$ cat config.mk
export PLATFORM = ihp-sg13g2
export DESIGN_NAME = gray_bcd_scanner
export DESIGN_NICKNAME = d
export VERILOG_FILES = /design/src/rtl/gray_bcd_scanner.sv
export SDC_FILE = /design/constraint.sdc
export NUM_CORES = 1
export LEC_CHECK = 0
export ABC_AREA = 1
export BUFFER_PORTS_ARGS = -buffer_cell sg13g2_buf_2
export CORE_ASPECT_RATIO = 0.9
export CORE_MARGIN = 20
export CORE_UTILIZATION = 45
export CTS_BUF_LIST = sg13g2_buf_4 sg13g2_buf_8
export CTS_CLUSTER_SIZE = 5
export DETAILED_ROUTE_END_ITERATION = 7
export HOLD_SLACK_MARGIN = 0.05
export SLEW_MARGIN = 20
export SYNTH_ARGS = -nofsm -noshare
export SYNTH_HDL_FRONTEND = slang
export SYNTH_SLANG_ARGS = --single-unit
$ cat constraint.sdc
create_clock -name clk -period 1.55 [get_ports clk]
set_input_delay 0.2325 -clock clk [delete_from_list [all_inputs] [get_ports clk]]
set_output_delay 0.2325 -clock clk [all_outputs]
set_load 0.05 [all_outputs]
$ cat src/rtl/gray_bcd_scanner.sv
// Gray-code switches -> binary LEDs -> double-dabble BCD -> multiplexed 7-segment scan.
// Optional macro LEADING_ZERO_BLANK_EN blanks leading zero digits above the units digit.
module gray_bcd_scanner #(
  parameter int unsigned WIDTH       = 8,
  parameter int unsigned DIGITS      = 3,
  parameter int unsigned REFRESH_DIV = 27000
) (
  input  logic              clk,
  input  logic              rst,
  input  logic [WIDTH-1:0]  gray_code,
  output logic [WIDTH-1:0]  leds,
  output logic [6:0]        display_code,
  output logic [DIGITS-1:0] anodes,
  output logic              busy
);

  function automatic int unsigned dec_digits(int unsigned w);
    longint unsigned v;
    int unsigned     n;
    v = (64'd1 << w) - 64'd1;
    n = 0;
    for (int i = 0; i < 20; i++) begin
      if (v != 64'd0) begin
        n++;
        v = v / 64'd10;
      end
    end
    return n;
  endfunction

  localparam int unsigned NeedDigits = dec_digits(WIDTH);
  localparam int unsigned BcdW       = 4 * DIGITS;
  localparam int unsigned SrW        = BcdW + WIDTH;
  localparam int unsigned CntW       = $clog2(WIDTH + 1);
  localparam int unsigned ScanW      = (REFRESH_DIV > 1) ? $clog2(REFRESH_DIV) : 1;
  localparam int unsigned IdxW       = (DIGITS > 1) ? $clog2(DIGITS) : 1;

  if (WIDTH < 2 || WIDTH > 16) begin : g_bad_width
    $error("gray_bcd_scanner: WIDTH must be 2..16");
  end
  if (DIGITS < NeedDigits) begin : g_bad_digits
    $error("gray_bcd_scanner: DIGITS too small for WIDTH");
  end
  if (REFRESH_DIV < 2) begin : g_bad_div
    $error("gray_bcd_scanner: REFRESH_DIV must be at least 2");
  end

  typedef enum logic [1:0] {StIdle, StLoad, StShift, StDone} state_e;

  logic [WIDTH-1:0] sync1, sync2, bin_next, last_bin;
  logic [SrW-1:0]   sr, sr_adj;
  logic [BcdW-1:0]  bcd_disp;
  logic [CntW-1:0]  shift_cnt;
  state_e           state;
  logic [ScanW-1:0] scan_cnt;
  logic [IdxW-1:0]  idx, idx_next;
  logic [3:0]       sel_nib;
  logic [6:0]       seg_next;

  // Binary bit i is the XOR of all Gray bits at or above i.
  always_comb begin
    bin_next = '0;
    for (int i = 0; i < int'(WIDTH); i++) begin
      bin_next[i] = ^(sync2 >> i);
    end
  end

  always_ff @(posedge clk) begin
    if (rst) begin
      sync1 <= '0;
      sync2 <= '0;
      leds  <= '0;
    end else begin
      sync1 <= gray_code;
      sync2 <= sync1;
      leds  <= bin_next;
    end
  end

  always_comb begin
    sr_adj = sr;
    for (int k = 0; k < int'(DIGITS); k++) begin
      if (sr[WIDTH+4*k +: 4] >= 4'd5) sr_adj[WIDTH+4*k +: 4] = sr[WIDTH+4*k +: 4] + 4'd3;
    end
  end

  always_ff @(posedge clk) begin
    if (rst) begin
      state     <= StIdle;
      busy      <= 1'b0;
      last_bin  <= '0;
      sr        <= '0;
      bcd_disp  <= '0;
      shift_cnt <= '0;
    end else begin
      unique case (state)
        StIdle: begin
          if (leds != last_bin) begin
            state <= StLoad;
            busy  <= 1'b1;
          end
        end
        StLoad: begin
          sr        <= {{BcdW{1'b0}}, leds};
          last_bin  <= leds;
          shift_cnt <= '0;
          state     <= StShift;
        end
        StShift: begin
          sr        <= sr_adj << 1;
          shift_cnt <= shift_cnt + 1'b1;
          if (shift_cnt == CntW'(WIDTH - 1)) state <= StDone;
        end
        StDone: begin
          bcd_disp <= sr[SrW-1 -: BcdW];
          state    <= StIdle;
          busy     <= 1'b0;
        end
        default: begin
          state <= StIdle;
          busy  <= 1'b0;
        end
      endcase
    end
  end

  always_comb begin
    idx_next = idx;
    if (scan_cnt == ScanW'(REFRESH_DIV - 1)) begin
      idx_next = (idx == IdxW'(DIGITS - 1)) ? '0 : idx + 1'b1;
    end
  end

  always_comb begin
    sel_nib = '0;
    for (int k = 0; k < int'(DIGITS); k++) begin
      if (idx_next == IdxW'(k)) sel_nib = bcd_disp[4*k +: 4];
    end
  end

  function automatic logic [6:0] seg_decode(logic [3:0] n);
    case (n)
      4'd0:    return 7'b1000000;
      4'd1:    return 7'b1111001;
      4'd2:    return 7'b0100100;
      4'd3:    return 7'b0110000;
      4'd4:    return 7'b0011001;
      4'd5:    return 7'b0010010;
      4'd6:    return 7'b0000010;
      4'd7:    return 7'b1111000;
      4'd8:    return 7'b0000000;
      4'd9:    return 7'b0010000;
      default: return 7'b1111111;
    endcase
  endfunction

`ifdef LEADING_ZERO_BLANK_EN
  logic [DIGITS-1:0] upper_zero;
  logic              sel_upper_zero;

  always_comb begin
    logic acc;
    acc        = 1'b1;
    upper_zero = '0;
    for (int k = int'(DIGITS) - 1; k >= 0; k--) begin
      acc           = acc & (bcd_disp[4*k +: 4] == 4'd0);
      upper_zero[k] = acc;
    end
    sel_upper_zero = 1'b0;
    for (int k = 0; k < int'(DIGITS); k++) begin
      if (idx_next == IdxW'(k)) sel_upper_zero = upper_zero[k];
    end
  end

  always_comb begin
    seg_next = seg_decode(sel_nib);
    if (idx_next != '0 && sel_upper_zero) seg_next = 7'b1111111;
  end
`else
  always_comb begin
    seg_next = seg_decode(sel_nib);
  end
`endif

  // Anodes and segments are both registered from idx_next so they switch together.
  always_ff @(posedge clk) begin
    if (rst) begin
      scan_cnt     <= '0;
      idx          <= '0;
      anodes       <= ~DIGITS'(1);
      display_code <= 7'b1000000;
    end else begin
      scan_cnt     <= (scan_cnt == ScanW'(REFRESH_DIV - 1)) ? '0 : scan_cnt + 1'b1;
      idx          <= idx_next;
      anodes       <= ~(DIGITS'(1) << idx_next);
      display_code <= seg_next;
    end
  end

endmodule

Yosys cells after proc, flatten, opt, wreduce, memory -nomap -nowiden
Memory sizes are Yosys's and may differ from the RTL's. A register that Yosys moved wholly into a read port is not among the register bits.
Cells that the tools add are included.

word-level totals
  memories kept = 1
  input bits = 10
  output and inout port bits = 19
  memory bits (read-only) = 112
  logic and storage cells = 65
  bits in registers = 91

cells by class
  reductions and logical operators = 15
  magnitude comparators = 3
  add/subtract/negate cells = 6
  bitwise gates (word level) = 1
  muxes and demuxes = 15
  shift-type cells = 1
  eq/ne operators = 11

memory list
  memory            words  bits a word  rd ports  clocked after Yosys merged registers in  write ports  RTL line  source
  (name not given)  16     7            1         1                                        0            142       case (n)

operators by type and width
  operator               number
  $reduce_xor 8->1       8
  $pmux 20 s2            1
  $mux 4                 5
  $add 15x1->15 const B  1
  $eq 15x15->1 const B   1
  $ge 4x3->1 const B     3
  $add 4x2->4 const B    2
  $eq 2x2->1 const B     4
  $mux 2                 4
  $ne 8x8->1             1
  $pmux 2 s4             1
  $pmux 4 s2             1
  $add 4x1->4 const B    1
  $eq 2x1->1 const B     2
  $eq 4x3->1 const B     1
  $logic_not 2->1        2
  $ne 2x2->1 const B     2
  $reduce_and 2->1       2
  $reduce_bool 2->1      2
  $add 3x2->3 const B    1
  $mux 3                 1
  $not 3->3              1
  $shl 1x2->3 const A    1
  $add 2x1->2 const B    1
  other kinds (3)        3

Logic depth before layout (Yosys ltp)
Gate-level depths: netlist of the first run.

  depth after elaboration = 7
  mapped depth = 16
  depth with buffers taken out = 16

Worst setup path after synthesis of the first run
No wires, ideal clock.

  kind = register to register
  start point = register scan_cnt[0]
  end point = register display_code[5]
  buffers on the path = 0
  setup time = 126 ps
  data required time = 1424 ps
  period minus slack after synthesis = 1306 ps
  slack = 244 ps
  cell stages (with the launch flop) = 14
  arrival = 1180 ps
  cells stage by stage = dfrbpq_1 -> nand2_2 -> nor2b_2 -> nand2_2 -> nor2_2 -> nand2_2 -> nand2_2 -> nand2_2 -> nand3_1 -> nand3_1 -> inv_2 -> nor2b_1 -> nand2_1 -> a21oi_1

on the way
  word-level cells in the longest chain between the ends = 6
  elaborated cells on any way between the ends = 8
  classes of those cells = eq/ne: 3; mux: 4; reduce/logical: 1

RTL lines
  element                 RTL line  source
  from (decl)             55        logic [ScanW-1:0] scan_cnt;
  from (signal assigned)  193       scan_cnt <= (scan_cnt == ScanW'(REFRESH_DIV - 1)) ? '0 : scan_cnt + 1'b1;
  $eq 15x15->1 (*)        129       if (scan_cnt == ScanW'(REFRESH_DIV - 1)) begin
  $mux 2 (*)              129
  $logic_not 2->1         137       if (idx_next == IdxW'(k)) sel_nib = bcd_disp[4*k +: 4];
  $mux 4 (2 in a row)     137
  $mux 4 (*)              137
  to (decl)               12        output logic [6:0] display_code,

Every way passes the cells marked *; elsewhere a longest branch is shown, timed or not.
A chain may end at the register's enable or synchronous reset.

Worst setup path after layout of the first run
  start point = register scan_cnt[7]
  end point = register display_code[3]

The elaborated chain is that of the path after synthesis.

==> impl_metrics.json, run 1 <==
{
  "p_total_mw": 5.732,
  "die_h_um": 167.5,
  "fin_nets": 667,
  "cts_inserted_buffers": 17,
  "grt_antenna_before_repair": 0,
  "final-hold-violation-count": 0,
  "route.detailed.drc": 0,
  "irDropWorstVdd_uv": 20140,
  "seq_power_share": 0.643,
  "syn2layout_area_growth_pct": 20.67,
  "layout.core_utilization": 0.5571,
  "wire_per_inst_um": 18.26,
  "core_region_area_um2": 17600,
  "pwr-share-clk": 0.256,
  "h-tree-depth": 4,
  "post-synth-top-area-cell": "sg13g2_dfrbpq_1",
  "vias_per_cell": 5.166,
  "final_common_cell": "sg13g2_tiehi",
  "detailedPlacementHpwl_um": 9080,
  "num_vias": 3456,
  "tap-cell-count": 0,
  "synth-seq-area-share": 0.5908,
  "sinks_on_the_clock_net": 98,
  "cts_tree": "built",
  "synth_largest_type_area_fraction": 0.5908,
  "first_iter_violations": 214,
  "detail_route.first_pass.iterations": 4,
  "buffer_ports.inserted": 28,
  "clock_path_buffers": 2,
  "synthesis.instances": 493,
  "placed_cells": 625,
  "power_leakage_nw": 531.1,
  "drive_above_1_share": 0.1450,
  "worstSetupEndpoint": "display_code[3]$_SDFF_PP0_",
  "io_pins": 29,
  "final_period_minus_worst_setup_slack_ns": 1.499,
  "floorplan.rows": 33,
  "crit_start": "scan_cnt[7]$_SDFF_PP0_",
  "seqCellArea_um2": 4814,
  "setup.worst_path.class": "flip-flop to flip-flop",
  "n_antenna_cell": 0,
  "power.share.switching": 0.1909,
  "number_of_cells_traversed_by_the_worst_register_to_register_path": 17,
  "fillCellCount": 963,
  "mostFrequentLayoutCells": "98 x sg13g2_tiehi, 91 x sg13g2_dfrbpq_1, 66 x sg13g2_nand2_1",
  "postSynthAreaPerCell_um2": 16.48,
  "synthesis.yosys.warnings": 1,
  "total_net_switching_power_mw": 1.094,
  "reg2reg_to": "display_code[3]$_SDFF_PP0_",
  "worst_skew_pair.late_latency_ns": 0.23,
  "multi_input_comb_area_um2": 2938,
  "timing.max_slew.rel_slack": 0.8938,
  "initial_utilization": 0.4617,
  "grt_first_pass_wirelength_um": 19940,
  "startpoint_type": "flip-flop",
  "drv_fanout": 1,
  "power.internal_mw": 4.637,
  "fin_crit_sh": 0.9671,
  "grt_start_max_net_pins": 17,
  "worstReg2RegStart": "scan_cnt[7]$_SDFF_PP0_",
  "synthesis.area_um2": 8127,
  "worst_setup_path_end_kind": "flip-flop",
  "hold-worst-slack_ns": 0.1486,
  "quantity_of_hold_fixing_buffers_added_after_cts": 0,
  "netlist_top_cells_area": "sg13g2_dfrbpq_1 59%, sg13g2_nand2_1 6.4%, sg13g2_nor2_1 6.0%",
  "violations": "fanout limit",
  "grt_pass1_vias": 3447,
  "run_status": "finished, violations left",
  "finalSetupViolations": 0,
  "yosysUniqueCellTypes": 28,
  "max_slew.worst_pin.slew_ns": 0.2664,
  "fin_worst_skew_ns": 0.004009,
  "layoutNonFillerInstCount": 669,
  "grt_overflow_total": 0,
  "die_w_um": 181.7,
  "synth.ff_latch_count": 98,
  "route.antenna.remaining_nets": 0,
  "critical_path_required_ns": 1.66,
  "wl_um": 12210,
  "report.final.slew_viol_count": 0,
  "finalWeightedCongestion": 0.4841,
  "critPathArrivalTime_ns": 1.61,
  "globalRouteTotalUtil": 0.05621,
  "drv.max_cap_violation_count": 0,
  "timing.fmax_mhz": 667.1,
  "floorplan.die_area_um2": 30430,
  "regToRegSetupSlack_ns": 0.05,
  "pwr-share-comb": 0.101,
  "critical_path_peak_fanout": 5,
  "power-per-cell-area_nw_per_um2": 584.5,
  "cts.reportedPaths.clkPinSlew_ns": 0.03,
  "hold_class": "input port to flip-flop",
  "clk_root_buffer_cell": "sg13g2_buf_8"
}
[layer usage]
| layer | wire length (um) | up-vias | global-route usage |
|---|---|---|---|
| Metal3 | 4853 | 74 | 0.08355 |
| Metal1 | - | 1913 | - |
| Metal5 | 0 | - | 0 |
| Metal4 | 271 | 0 | 0 |
| Metal2 | 7087 | 1469 | 0.1491 |
[layout make-up]
class | instances | share of cell area
tie cells | 98 | 0.07253
clock inverters | 14 | 0.007771
repair buffers | 66 | 0.05735
multi-input cells | 322 | 0.2995
clock buffers | 17 | 0.04089
inverters | 54 | 0.03108
flip-flops and latches | 98 | 0.4908
[worst max-delay path, cell delays in order, from the launching register on]
cell and delay, ns:
sg13g2_dfrbpq_1 0.20, sg13g2_inv_2 0.05, sg13g2_nand2_2 0.05, sg13g2_nor2_2 0.08, sg13g2_nand2_2 0.06, sg13g2_nor2_2 0.09, sg13g2_buf_1 0.10, sg13g2_nand2_2 0.05
sg13g2_buf_4 0.09, sg13g2_nand2_2 0.06, sg13g2_buf_1 0.08, sg13g2_nand3_1 0.10, sg13g2_nand3_1 0.07, sg13g2_buf_4 0.12, sg13g2_inv_2 0.03, sg13g2_nand2_1 0.04
sg13g2_nand2_1 0.07, sg13g2_nand3_1 0.05
[synthesized netlist by cell type]
| library cell | n |
|---|---|
| sg13g2_a21o_1 | 4 |
| sg13g2_a21oi_1 | 45 |
| sg13g2_a221oi_1 | 7 |
| sg13g2_a22oi_1 | 5 |
| sg13g2_and2_1 | 3 |
| sg13g2_and3_1 | 1 |
| sg13g2_buf_1 | 17 |
| sg13g2_buf_2 | 1 |
| sg13g2_dfrbpq_1 | 98 |
| sg13g2_inv_1 | 51 |
| sg13g2_inv_2 | 3 |
| sg13g2_nand2_1 | 72 |
| sg13g2_nand2_2 | 10 |
| sg13g2_nand2b_1 | 4 |
| sg13g2_nand3_1 | 19 |
| sg13g2_nand3b_1 | 1 |
| sg13g2_nand4_1 | 4 |
| sg13g2_nor2_1 | 67 |
| sg13g2_nor2_2 | 3 |
| sg13g2_nor2b_1 | 20 |
| sg13g2_nor2b_2 | 2 |
| sg13g2_nor3_1 | 17 |
| sg13g2_nor3_2 | 4 |
| sg13g2_nor4_1 | 3 |
| sg13g2_o21ai_1 | 17 |
| sg13g2_tiehi | 1 |
| sg13g2_xnor2_1 | 7 |
| sg13g2_xor2_1 | 7 |
[cell families (layout without fill, tap and decap cells)]
group | Yosys count | in the layout | share of synthesized area
DFF | 98 | 98 | 0.5908
AOI/OAI and AO/OA | 78 | 78 | 0.09464
xor gates and xnor gates | 14 | 14 | 0.02501
buffers and inverters | 72 | 151 | 0.05314
and+or+nand+nor | 230 | 230 | 0.2355
other | 1 | 98 | 0.0008931
[metrics by stage]
stage	setup WS [ns]	setup TNS, ns	instance area, um2
6_report	0.05096	0	9807
5_1_grt	-0.07365	-0.3692	9807
4_1_cts	0.01744	0	9636
3_5_place_dp	0.01043	0	9145
3_3_place_gp	0.09595	0	9145
2_1_floorplan	0.2440	0	8831
[how the worst min path moves through the flow]
stage / cells past startpoint / endpoint / from
floorplan: 1 / sync2[0]$_SDFF_PP0_ / sync1[0]$_SDFF_PP0_
global placement: 1 / sync2[2]$_SDFF_PP0_ / sync1[2]$_SDFF_PP0_
detailed placement: 1 / sync2[3]$_SDFF_PP0_ / sync1[3]$_SDFF_PP0_
CTS: 2 / sync1[0]$_SDFF_PP0_ / gray_code[0]
global route: 2 / sync1[2]$_SDFF_PP0_ / gray_code[2]
finish: 2 / sync1[7]$_SDFF_PP0_ / gray_code[7]
[registers in the layout (all words and copies together), names as in the netlist, 3 cells and up]
name,cells
sync1,8
bcd_disp,12
last_bin,8
scan_cnt,15
sr,20
leds,8
shift_cnt,4
display_code,7
sync2,8
anodes,3
[power by group through the flow]
| stage | Clock [mW] | Combinational, mW | Sequential (mW) |
|---|---|---|---|
| finish | 1.47 | 0.578 | 3.69 |
| floorplan | 0 | 0.318 | 3.79 |
| detailed placement | 0 | 0.570 | 3.72 |
| global route | 1.61 | 0.650 | 3.70 |
| CTS | 1.52 | 0.572 | 3.69 |
| global placement | 0 | 0.561 | 3.72 |
[timing repair]
| action | in CTS | in global routing |
|---|---|---|
| pin swaps | 0 | 9 |
| hold endpoints to repair | 0 | 0 |
| setup buffers | 1 | 12 |
| resized for setup | 0 | 24 |
| setup endpoints to repair | 1 | 9 |
(Power assumes the default switching activity.)
==> run 2, diff against run 1 <==
==> constraint.sdc (replaced) <==
create_clock -name clk -period 1.9 [get_ports clk]
set_input_delay 0.285 -clock clk [delete_from_list [all_inputs] [get_ports clk]]
set_output_delay 0.285 -clock clk [all_outputs]
set_load 0.05 [all_outputs]
==> run 2 against run 1 <==
Effect of this change:
- the flow still finishes with violations (fanout limit)
- power down 19%
- critical path depth shrank 4
- sequential power decreased by 18%
- first-iteration DRC count decreased by 7.0%
- critical path type unchanged
- critical endpoint is now display_code[5]$_SDFF_PP0_
==> impl_metrics.json, run 2 (synthesis results as in run 1) <==
{
  "worstSetupEndpoint": "display_code[5]$_SDFF_PP0_",
  "grt_first_pass_wirelength_um": 20020,
  "hold-worst-slack_ns": 0.2075,
  "timing.critical_path.cells": "nand2_2 > nor2b_2 > nand2_2 > inv_1 > nand2_1 > nand2b_1 > nand3_1 > nand3_1 > nand3_1 > inv_2 > nor2b_1 > nand2_1 > a21oi_1",
  "power-per-cell-area_nw_per_um2": 484.2,
  "grt_start_max_net_pins": 17,
  "total_net_switching_power_uw": 872.0,
  "n_antenna_cell": 0,
  "globalRouteTotalUtil": 0.05521,
  "drive_above_1_share": 0.1024,
  "quantity_of_hold_fixing_buffers_added_after_cts": 0,
  "clock_path_buffers": 2,
  "resize_count_post_cts": 0,
  "wl_metal4_um": 373,
  "hold_class": "input port to flip-flop",
  "reg2reg_to": "display_code[5]$_SDFF_PP0_",
  "wire_per_inst_um": 17.88,
  "finalInstanceArea_um2": 9596,
  "number_of_cells_traversed_by_the_worst_register_to_register_path": 13,
  "worst_skew_pair.late_latency_ns": 0.23,
  "violations": "fanout limit",
  "layoutNonFillerInstCount": 654,
  "floorplan.rows": 33,
  "crit_path_top_delay_cell": "sg13g2_nand3_1",
  "registers.top_by_ff_count": "sr",
  "h-tree-depth": 4,
  "buffer_ports.inserted": 28,
  "max_slew.worst_pin.slew_ns": 0.2686,
  "fin_worst_skew_ns": 0.005595,
  "startpoint_type": "flip-flop",
  "fin_nets": 652,
  "route.detailed.drc": 0,
  "crit_start": "scan_cnt[0]$_SDFF_PP0_",
  "timing.fmax_mhz": 610.3,
  "run_status": "finished, violations left",
  "initial_utilization": 0.4617,
  "placed_cells": 623,
  "pwr-share-comb": 0.098,
  "final-hold-violation-count": 0,
  "layout.core_utilization": 0.5451,
  "vias_per_cell": 5.173,
  "setup.worst_path.class": "flip-flop to flip-flop",
  "syn2layout_area_growth_pct": 18.08,
  "critical_path_peak_fanout": 7,
  "first_iter_violations": 199,
  "floorplan.die_area_um2": 30430,
  "die_h_um": 167.5,
  "tap-cell-count": 0,
  "pwr-share-clk": 0.255,
  "detail_route.first_pass.iterations": 4,
  "worstReg2RegStart": "scan_cnt[0]$_SDFF_PP0_",
  "detailedPlacementHpwl_um": 9076,
  "final.setup.tns_ns": 0,
  "die_w_um": 181.7,
  "timing.max_slew.rel_slack": 0.8929,
  "power.internal_mw": 3.774,
  "route.layer.metal2.wl_um": 6528,
  "path_common_cell": "sg13g2_nand3_1",
  "critical_path_required_ns": 2.00,
  "placedInstanceArea_um2": 9119,
  "worst_setup_path_end_kind": "flip-flop",
  "wl_um": 11700,
  "biggestRegsByFlops": "sr: 20 flops, scan_cnt: 15 flops, bcd_disp: 12 flops",
  "finalSetupViolations": 0,
  "mostFrequentLayoutCells": "98 x sg13g2_dfrbpq_1, 98 x sg13g2_tiehi, 72 x sg13g2_nand2_1",
  "power.share.switching": 0.1877,
  "metal3_length_um": 4793,
  "core_region_area_um2": 17600,
  "route.antenna.remaining_nets": 0,
  "critPathArrivalTime_ns": 1.74,
  "irDropWorstVdd_uv": 9691,
  "grt_setup_unrepaired": "false",
  "dr.max_layer_used": "Metal4",
  "cts.repair_timing.setup_buffer_count": 0,
  "power_leakage_nw": 537.0,
  "grt_antenna_before_repair": 0,
  "num_vias": 3383,
  "io_pins": 29,
  "drv.max_cap_violation_count": 0,
  "drv_fanout": 1,
  "regToRegSetupSlack_ns": 0.26,
  "report.final.slew_viol_count": 0,
  "clk_root_buffer_cell": "sg13g2_buf_8",
  "seq_power_share": 0.647,
  "grt_overflow_total": 0,
  "cts_inserted_buffers": 17,
  "cts_tree": "built",
  "finalWeightedCongestion": 0.4840,
  "sinks_on_the_clock_net": 98,
  "fin_crit_sh": 0.8624,
  "max_stage_delay_ns": 0.25,
  "final_period_minus_worst_setup_slack_ns": 1.639,
  "largest_register_ffs": 20,
  "grt_pass1_vias": 3481,
  "cts.reportedPaths.clkPinSlew_ns": 0.03
}
-- run 2: cell types whose count changed in the layout (fill, tap and decap cells not counted), moves of 4 or more --
cell             delta
sg13g2_nor2_1       +8
sg13g2_buf_4        -4
sg13g2_nor2_2       -8
sg13g2_nand2_2      -6
sg13g2_dfrbpq_1     +7
sg13g2_buf_1        -9
sg13g2_nand2_1      +6
sg13g2_dfrbpq_2     -7
-- run 2: final cells by class --
| class | instances | area [um2] |
|---|---|---|
| timing repair buffer | 51 | 420.9 |
| clock inverter | 14 | 76.20 |
| multi-input combinational | 322 | 2887 |
| sequential | 98 | 4801 |
| tie | 98 | 711.2 |
| clock buffer | 17 | 401.0 |
| fill | 988 | 8007 |
| inverter | 54 | 299.4 |
-- run 2: metrics by stage --
stage / power [mW] / setup slack (ns)
global route: 4.828 / 0.09382
finish: 4.646 / 0.2614
floorplan: 3.354 / 0.5940
detailed placement: 3.495 / 0.2754
global placement: 3.486 / 0.4047
CTS: 4.692 / 0.2594
-- run 2: power by group through the flow --
stage / Combinational [mW] / Sequential (mW) / Clock (mW)
after global routing: 0.519 / 3.02 / 1.29
after CTS: 0.460 / 3.01 / 1.22
after floorplan: 0.259 / 3.09 / 0
final: 0.456 / 3.01 / 1.18
after global placement: 0.453 / 3.03 / 0
after detailed placement: 0.459 / 3.04 / 0
-- run 2: metal layers --
layer / global-route usage / vias to the layer above
Metal3: 0.08378 / 59
Metal1: - / 1886
Metal5: 0 / -
Metal2: 0.1442 / 1438
Metal4: 0 / 0
-- run 2: worst min-delay path by stage --
stage	startpoint	to	slack [ns]	depth (start not counted)
6_report	gray_code[7]	sync1[7]$_SDFF_PP0_	0.21	2
5_1_grt	gray_code[1]	sync1[1]$_SDFF_PP0_	0.18	2
4_1_cts	gray_code[7]	sync1[7]$_SDFF_PP0_	0.19	2
3_5_place_dp	sync1[2]$_SDFF_PP0_	sync2[2]$_SDFF_PP0_	0.25	1
3_3_place_gp	sync1[2]$_SDFF_PP0_	sync2[2]$_SDFF_PP0_	0.25	1
2_1_floorplan	sync1[0]$_SDFF_PP0_	sync2[0]$_SDFF_PP0_	0.25	1
-- run 2: worst max-delay path: cells and delay by family (launching register included) --
family / cells / cell delay (ns)
buffers and inverters: 2 / 0.10
AOI/OAI and AO/OA: 1 / 0.06
DFF: 1 / 0.21
and+or+nand+nor: 10 / 1.16
==> run 3, diff against run 2 <==
--- a/config.mk
+++ b/config.mk
@@ -14,6 +14,7 @@
 export CTS_CLUSTER_SIZE = 5
 export DETAILED_ROUTE_END_ITERATION = 7
 export HOLD_SLACK_MARGIN = 0.05
+export SETUP_SLACK_MARGIN = 0.3
 export SLEW_MARGIN = 20
 export SYNTH_ARGS = -nofsm -noshare
 export SYNTH_HDL_FRONTEND = slang
==> run 3 against run 2 <==
Effect of this change:
- wire length increased by 4.0%
- critical path type unchanged
- largest power group unchanged
- maximum frequency increased by 7.3%
- sequential cell count unchanged
- final cell count increased by 3.1%
- cell area increased by 2.6%
- the run still ends with fanout limit unresolved
- combinational power increased by 3%
==> impl_metrics.json, run 3 (synthesis results as in run 1) <==
{
  "run_status": "finished, violations left",
  "violations": "fanout limit",
  "floorplan.rows": 33,
  "startpoint_type": "flip-flop",
  "fin_crit_sh": 0.8039,
  "worst_setup_path_end_kind": "flip-flop",
  "critical_path_peak_fanout": 4,
  "layout.core_utilization": 0.5594,
  "grt_overflow_total": 0,
  "final.setup.tns_ns": 0,
  "cts_inserted_buffers": 17,
  "route.detailed.drc": 0,
  "post-place-ws_ns": 0.2754,
  "drive_above_1_share": 0.1454,
  "fin_ws_ns": 0.3726,
  "mostFrequentLayoutCells": "98 x sg13g2_tiehi, 91 x sg13g2_dfrbpq_1, 64 x sg13g2_nand2_1",
  "timing.fmax_mhz": 654.7,
  "h-tree-depth": 4,
  "sinks_on_the_clock_net": 98,
  "tap-cell-count": 0,
  "placedInstanceArea_um2": 9119,
  "grt_antenna_before_repair": 0,
  "globalRouteTotalUtil": 0.05521,
  "floorplan.die_area_um2": 30430,
  "core_region_area_um2": 17600,
  "grt_pass1_vias": 3483,
  "grt_setup_unrepaired": "true",
  "power-per-cell-area_nw_per_um2": 473.6,
  "num_vias": 3476,
  "largest_register_ffs": 20,
  "hold_class": "input port to flip-flop",
  "finalInstanceArea_um2": 9847,
  "setup.worst_path.class": "flip-flop to flip-flop",
  "grt_first_pass_wirelength_um": 20020,
  "initial_utilization": 0.4617,
  "buffer_ports.inserted": 28,
  "die_h_um": 167.5,
  "n_antenna_cell": 0,
  "drv.max_cap_violation_count": 0,
  "syn2layout_area_growth_pct": 21.17,
  "quantity_of_hold_fixing_buffers_added_after_cts": 0,
  "final_period_minus_worst_setup_slack_ns": 1.527,
  "drv_fanout": 1,
  "p_total_mw": 4.663,
  "critPathArrivalTime_ns": 1.63,
  "wl_um": 12170,
  "worst_skew_pair.late_latency_ns": 0.23,
  "fin_nets": 672,
  "detail_route.first_pass.iterations": 4,
  "critical_path_required_ns": 2.00,
  "timing.max_slew.rel_slack": 0.9025,
  "cts_tree": "built",
  "report.final.slew_viol_count": 0,
  "biggestRegsByFlops": "sr: 20 flops, scan_cnt: 15 flops, bcd_disp: 12 flops",
  "route.antenna.remaining_nets": 0,
  "clk_root_buffer_cell": "sg13g2_buf_8",
  "first_iter_violations": 168,
  "registers.top_by_ff_count": "sr",
  "cts.reportedPaths.clkPinSlew_ns": 0.03,
  "final-hold-violation-count": 0,
  "irDropWorstVdd_uv": 11540,
  "finalWeightedCongestion": 0.4840,
  "max_slew.worst_pin.slew_ns": 0.2445,
  "clock_path_buffers": 2,
  "placed_cells": 623,
  "die_w_um": 181.7,
  "hold-worst-slack_ns": 0.2078,
  "layoutNonFillerInstCount": 674,
  "power_leakage_nw": 522.8,
  "wire_per_inst_um": 18.05,
  "finalSetupViolations": 0,
  "detailedPlacementHpwl_um": 9076,
  "final_common_cell": "sg13g2_tiehi",
  "grt_start_max_net_pins": 17,
  "vias_per_cell": 5.157,
  "io_pins": 29,
  "fin_worst_skew_ns": 0.004785
}
==> run 3: area by class of cell <==
type | count | area (um2)
Clock buffer | 17 | 401.0
Tie cell | 98 | 711.2
Sequential cell | 98 | 4814
Timing Repair Buffer | 71 | 582.4
Clock inverter | 14 | 76.20
Inverter | 54 | 304.8
Multi-Input combinational cell | 322 | 2957
Fill cell | 980 | 7757
==> run 3: repair_timing <==
action | CTS | global route
resized for setup | 0 | 28
setup buffers | 1 | 19
setup endpoints to repair | 4 | 10
endpoints found under the hold margin | 0 | 0
pin swaps | 0 | 20
==> run 3: worst max-delay path, stage by stage, from the launching register on <==
cell and delay [ns]:
sg13g2_dfrbpq_2 0.20, sg13g2_nand2_2 0.06, sg13g2_nor2b_2 0.11, sg13g2_nand2_2 0.08
sg13g2_nor2_2 0.10, sg13g2_buf_1 0.10, sg13g2_nand2_2 0.06, sg13g2_buf_4 0.09
sg13g2_buf_1 0.08, sg13g2_nand4_1 0.07, sg13g2_nand3_1 0.10, sg13g2_buf_4 0.12
sg13g2_inv_2 0.03, sg13g2_nor2b_1 0.09, sg13g2_nand2_1 0.05, sg13g2_a21oi_1 0.06
==> run 3: where the power goes <==
| group | internal, mW | switching (mW) |
|---|---|---|
| Combinational | 0.150 | 0.322 |
| Clock | 0.674 | 0.509 |
| Sequential | 2.96 | 0.0478 |
==> run 3: worst paths after layout <==
check	startpoint	slack (ns)	cells past startpoint	end
min	gray_code[7]	0.21	2	sync1[7]$_SDFF_PP0_
min reg2reg	sync1[7]$_SDFF_PP0_	0.26	1	sync2[7]$_SDFF_PP0_
max	scan_cnt[0]$_SDFF_PP0_	0.37	15	display_code[5]$_SDFF_PP0_
max reg2reg	scan_cnt[0]$_SDFF_PP0_	0.37	15	display_code[5]$_SDFF_PP0_
==> run 3: per-layer routing <==
layer	global-route usage	vias up	wire length (um)
Metal1	-	1924	-
Metal2	0.1442	1475	6753
Metal3	0.08378	77	4899
Metal4	0	0	511
Metal5	0	-	0
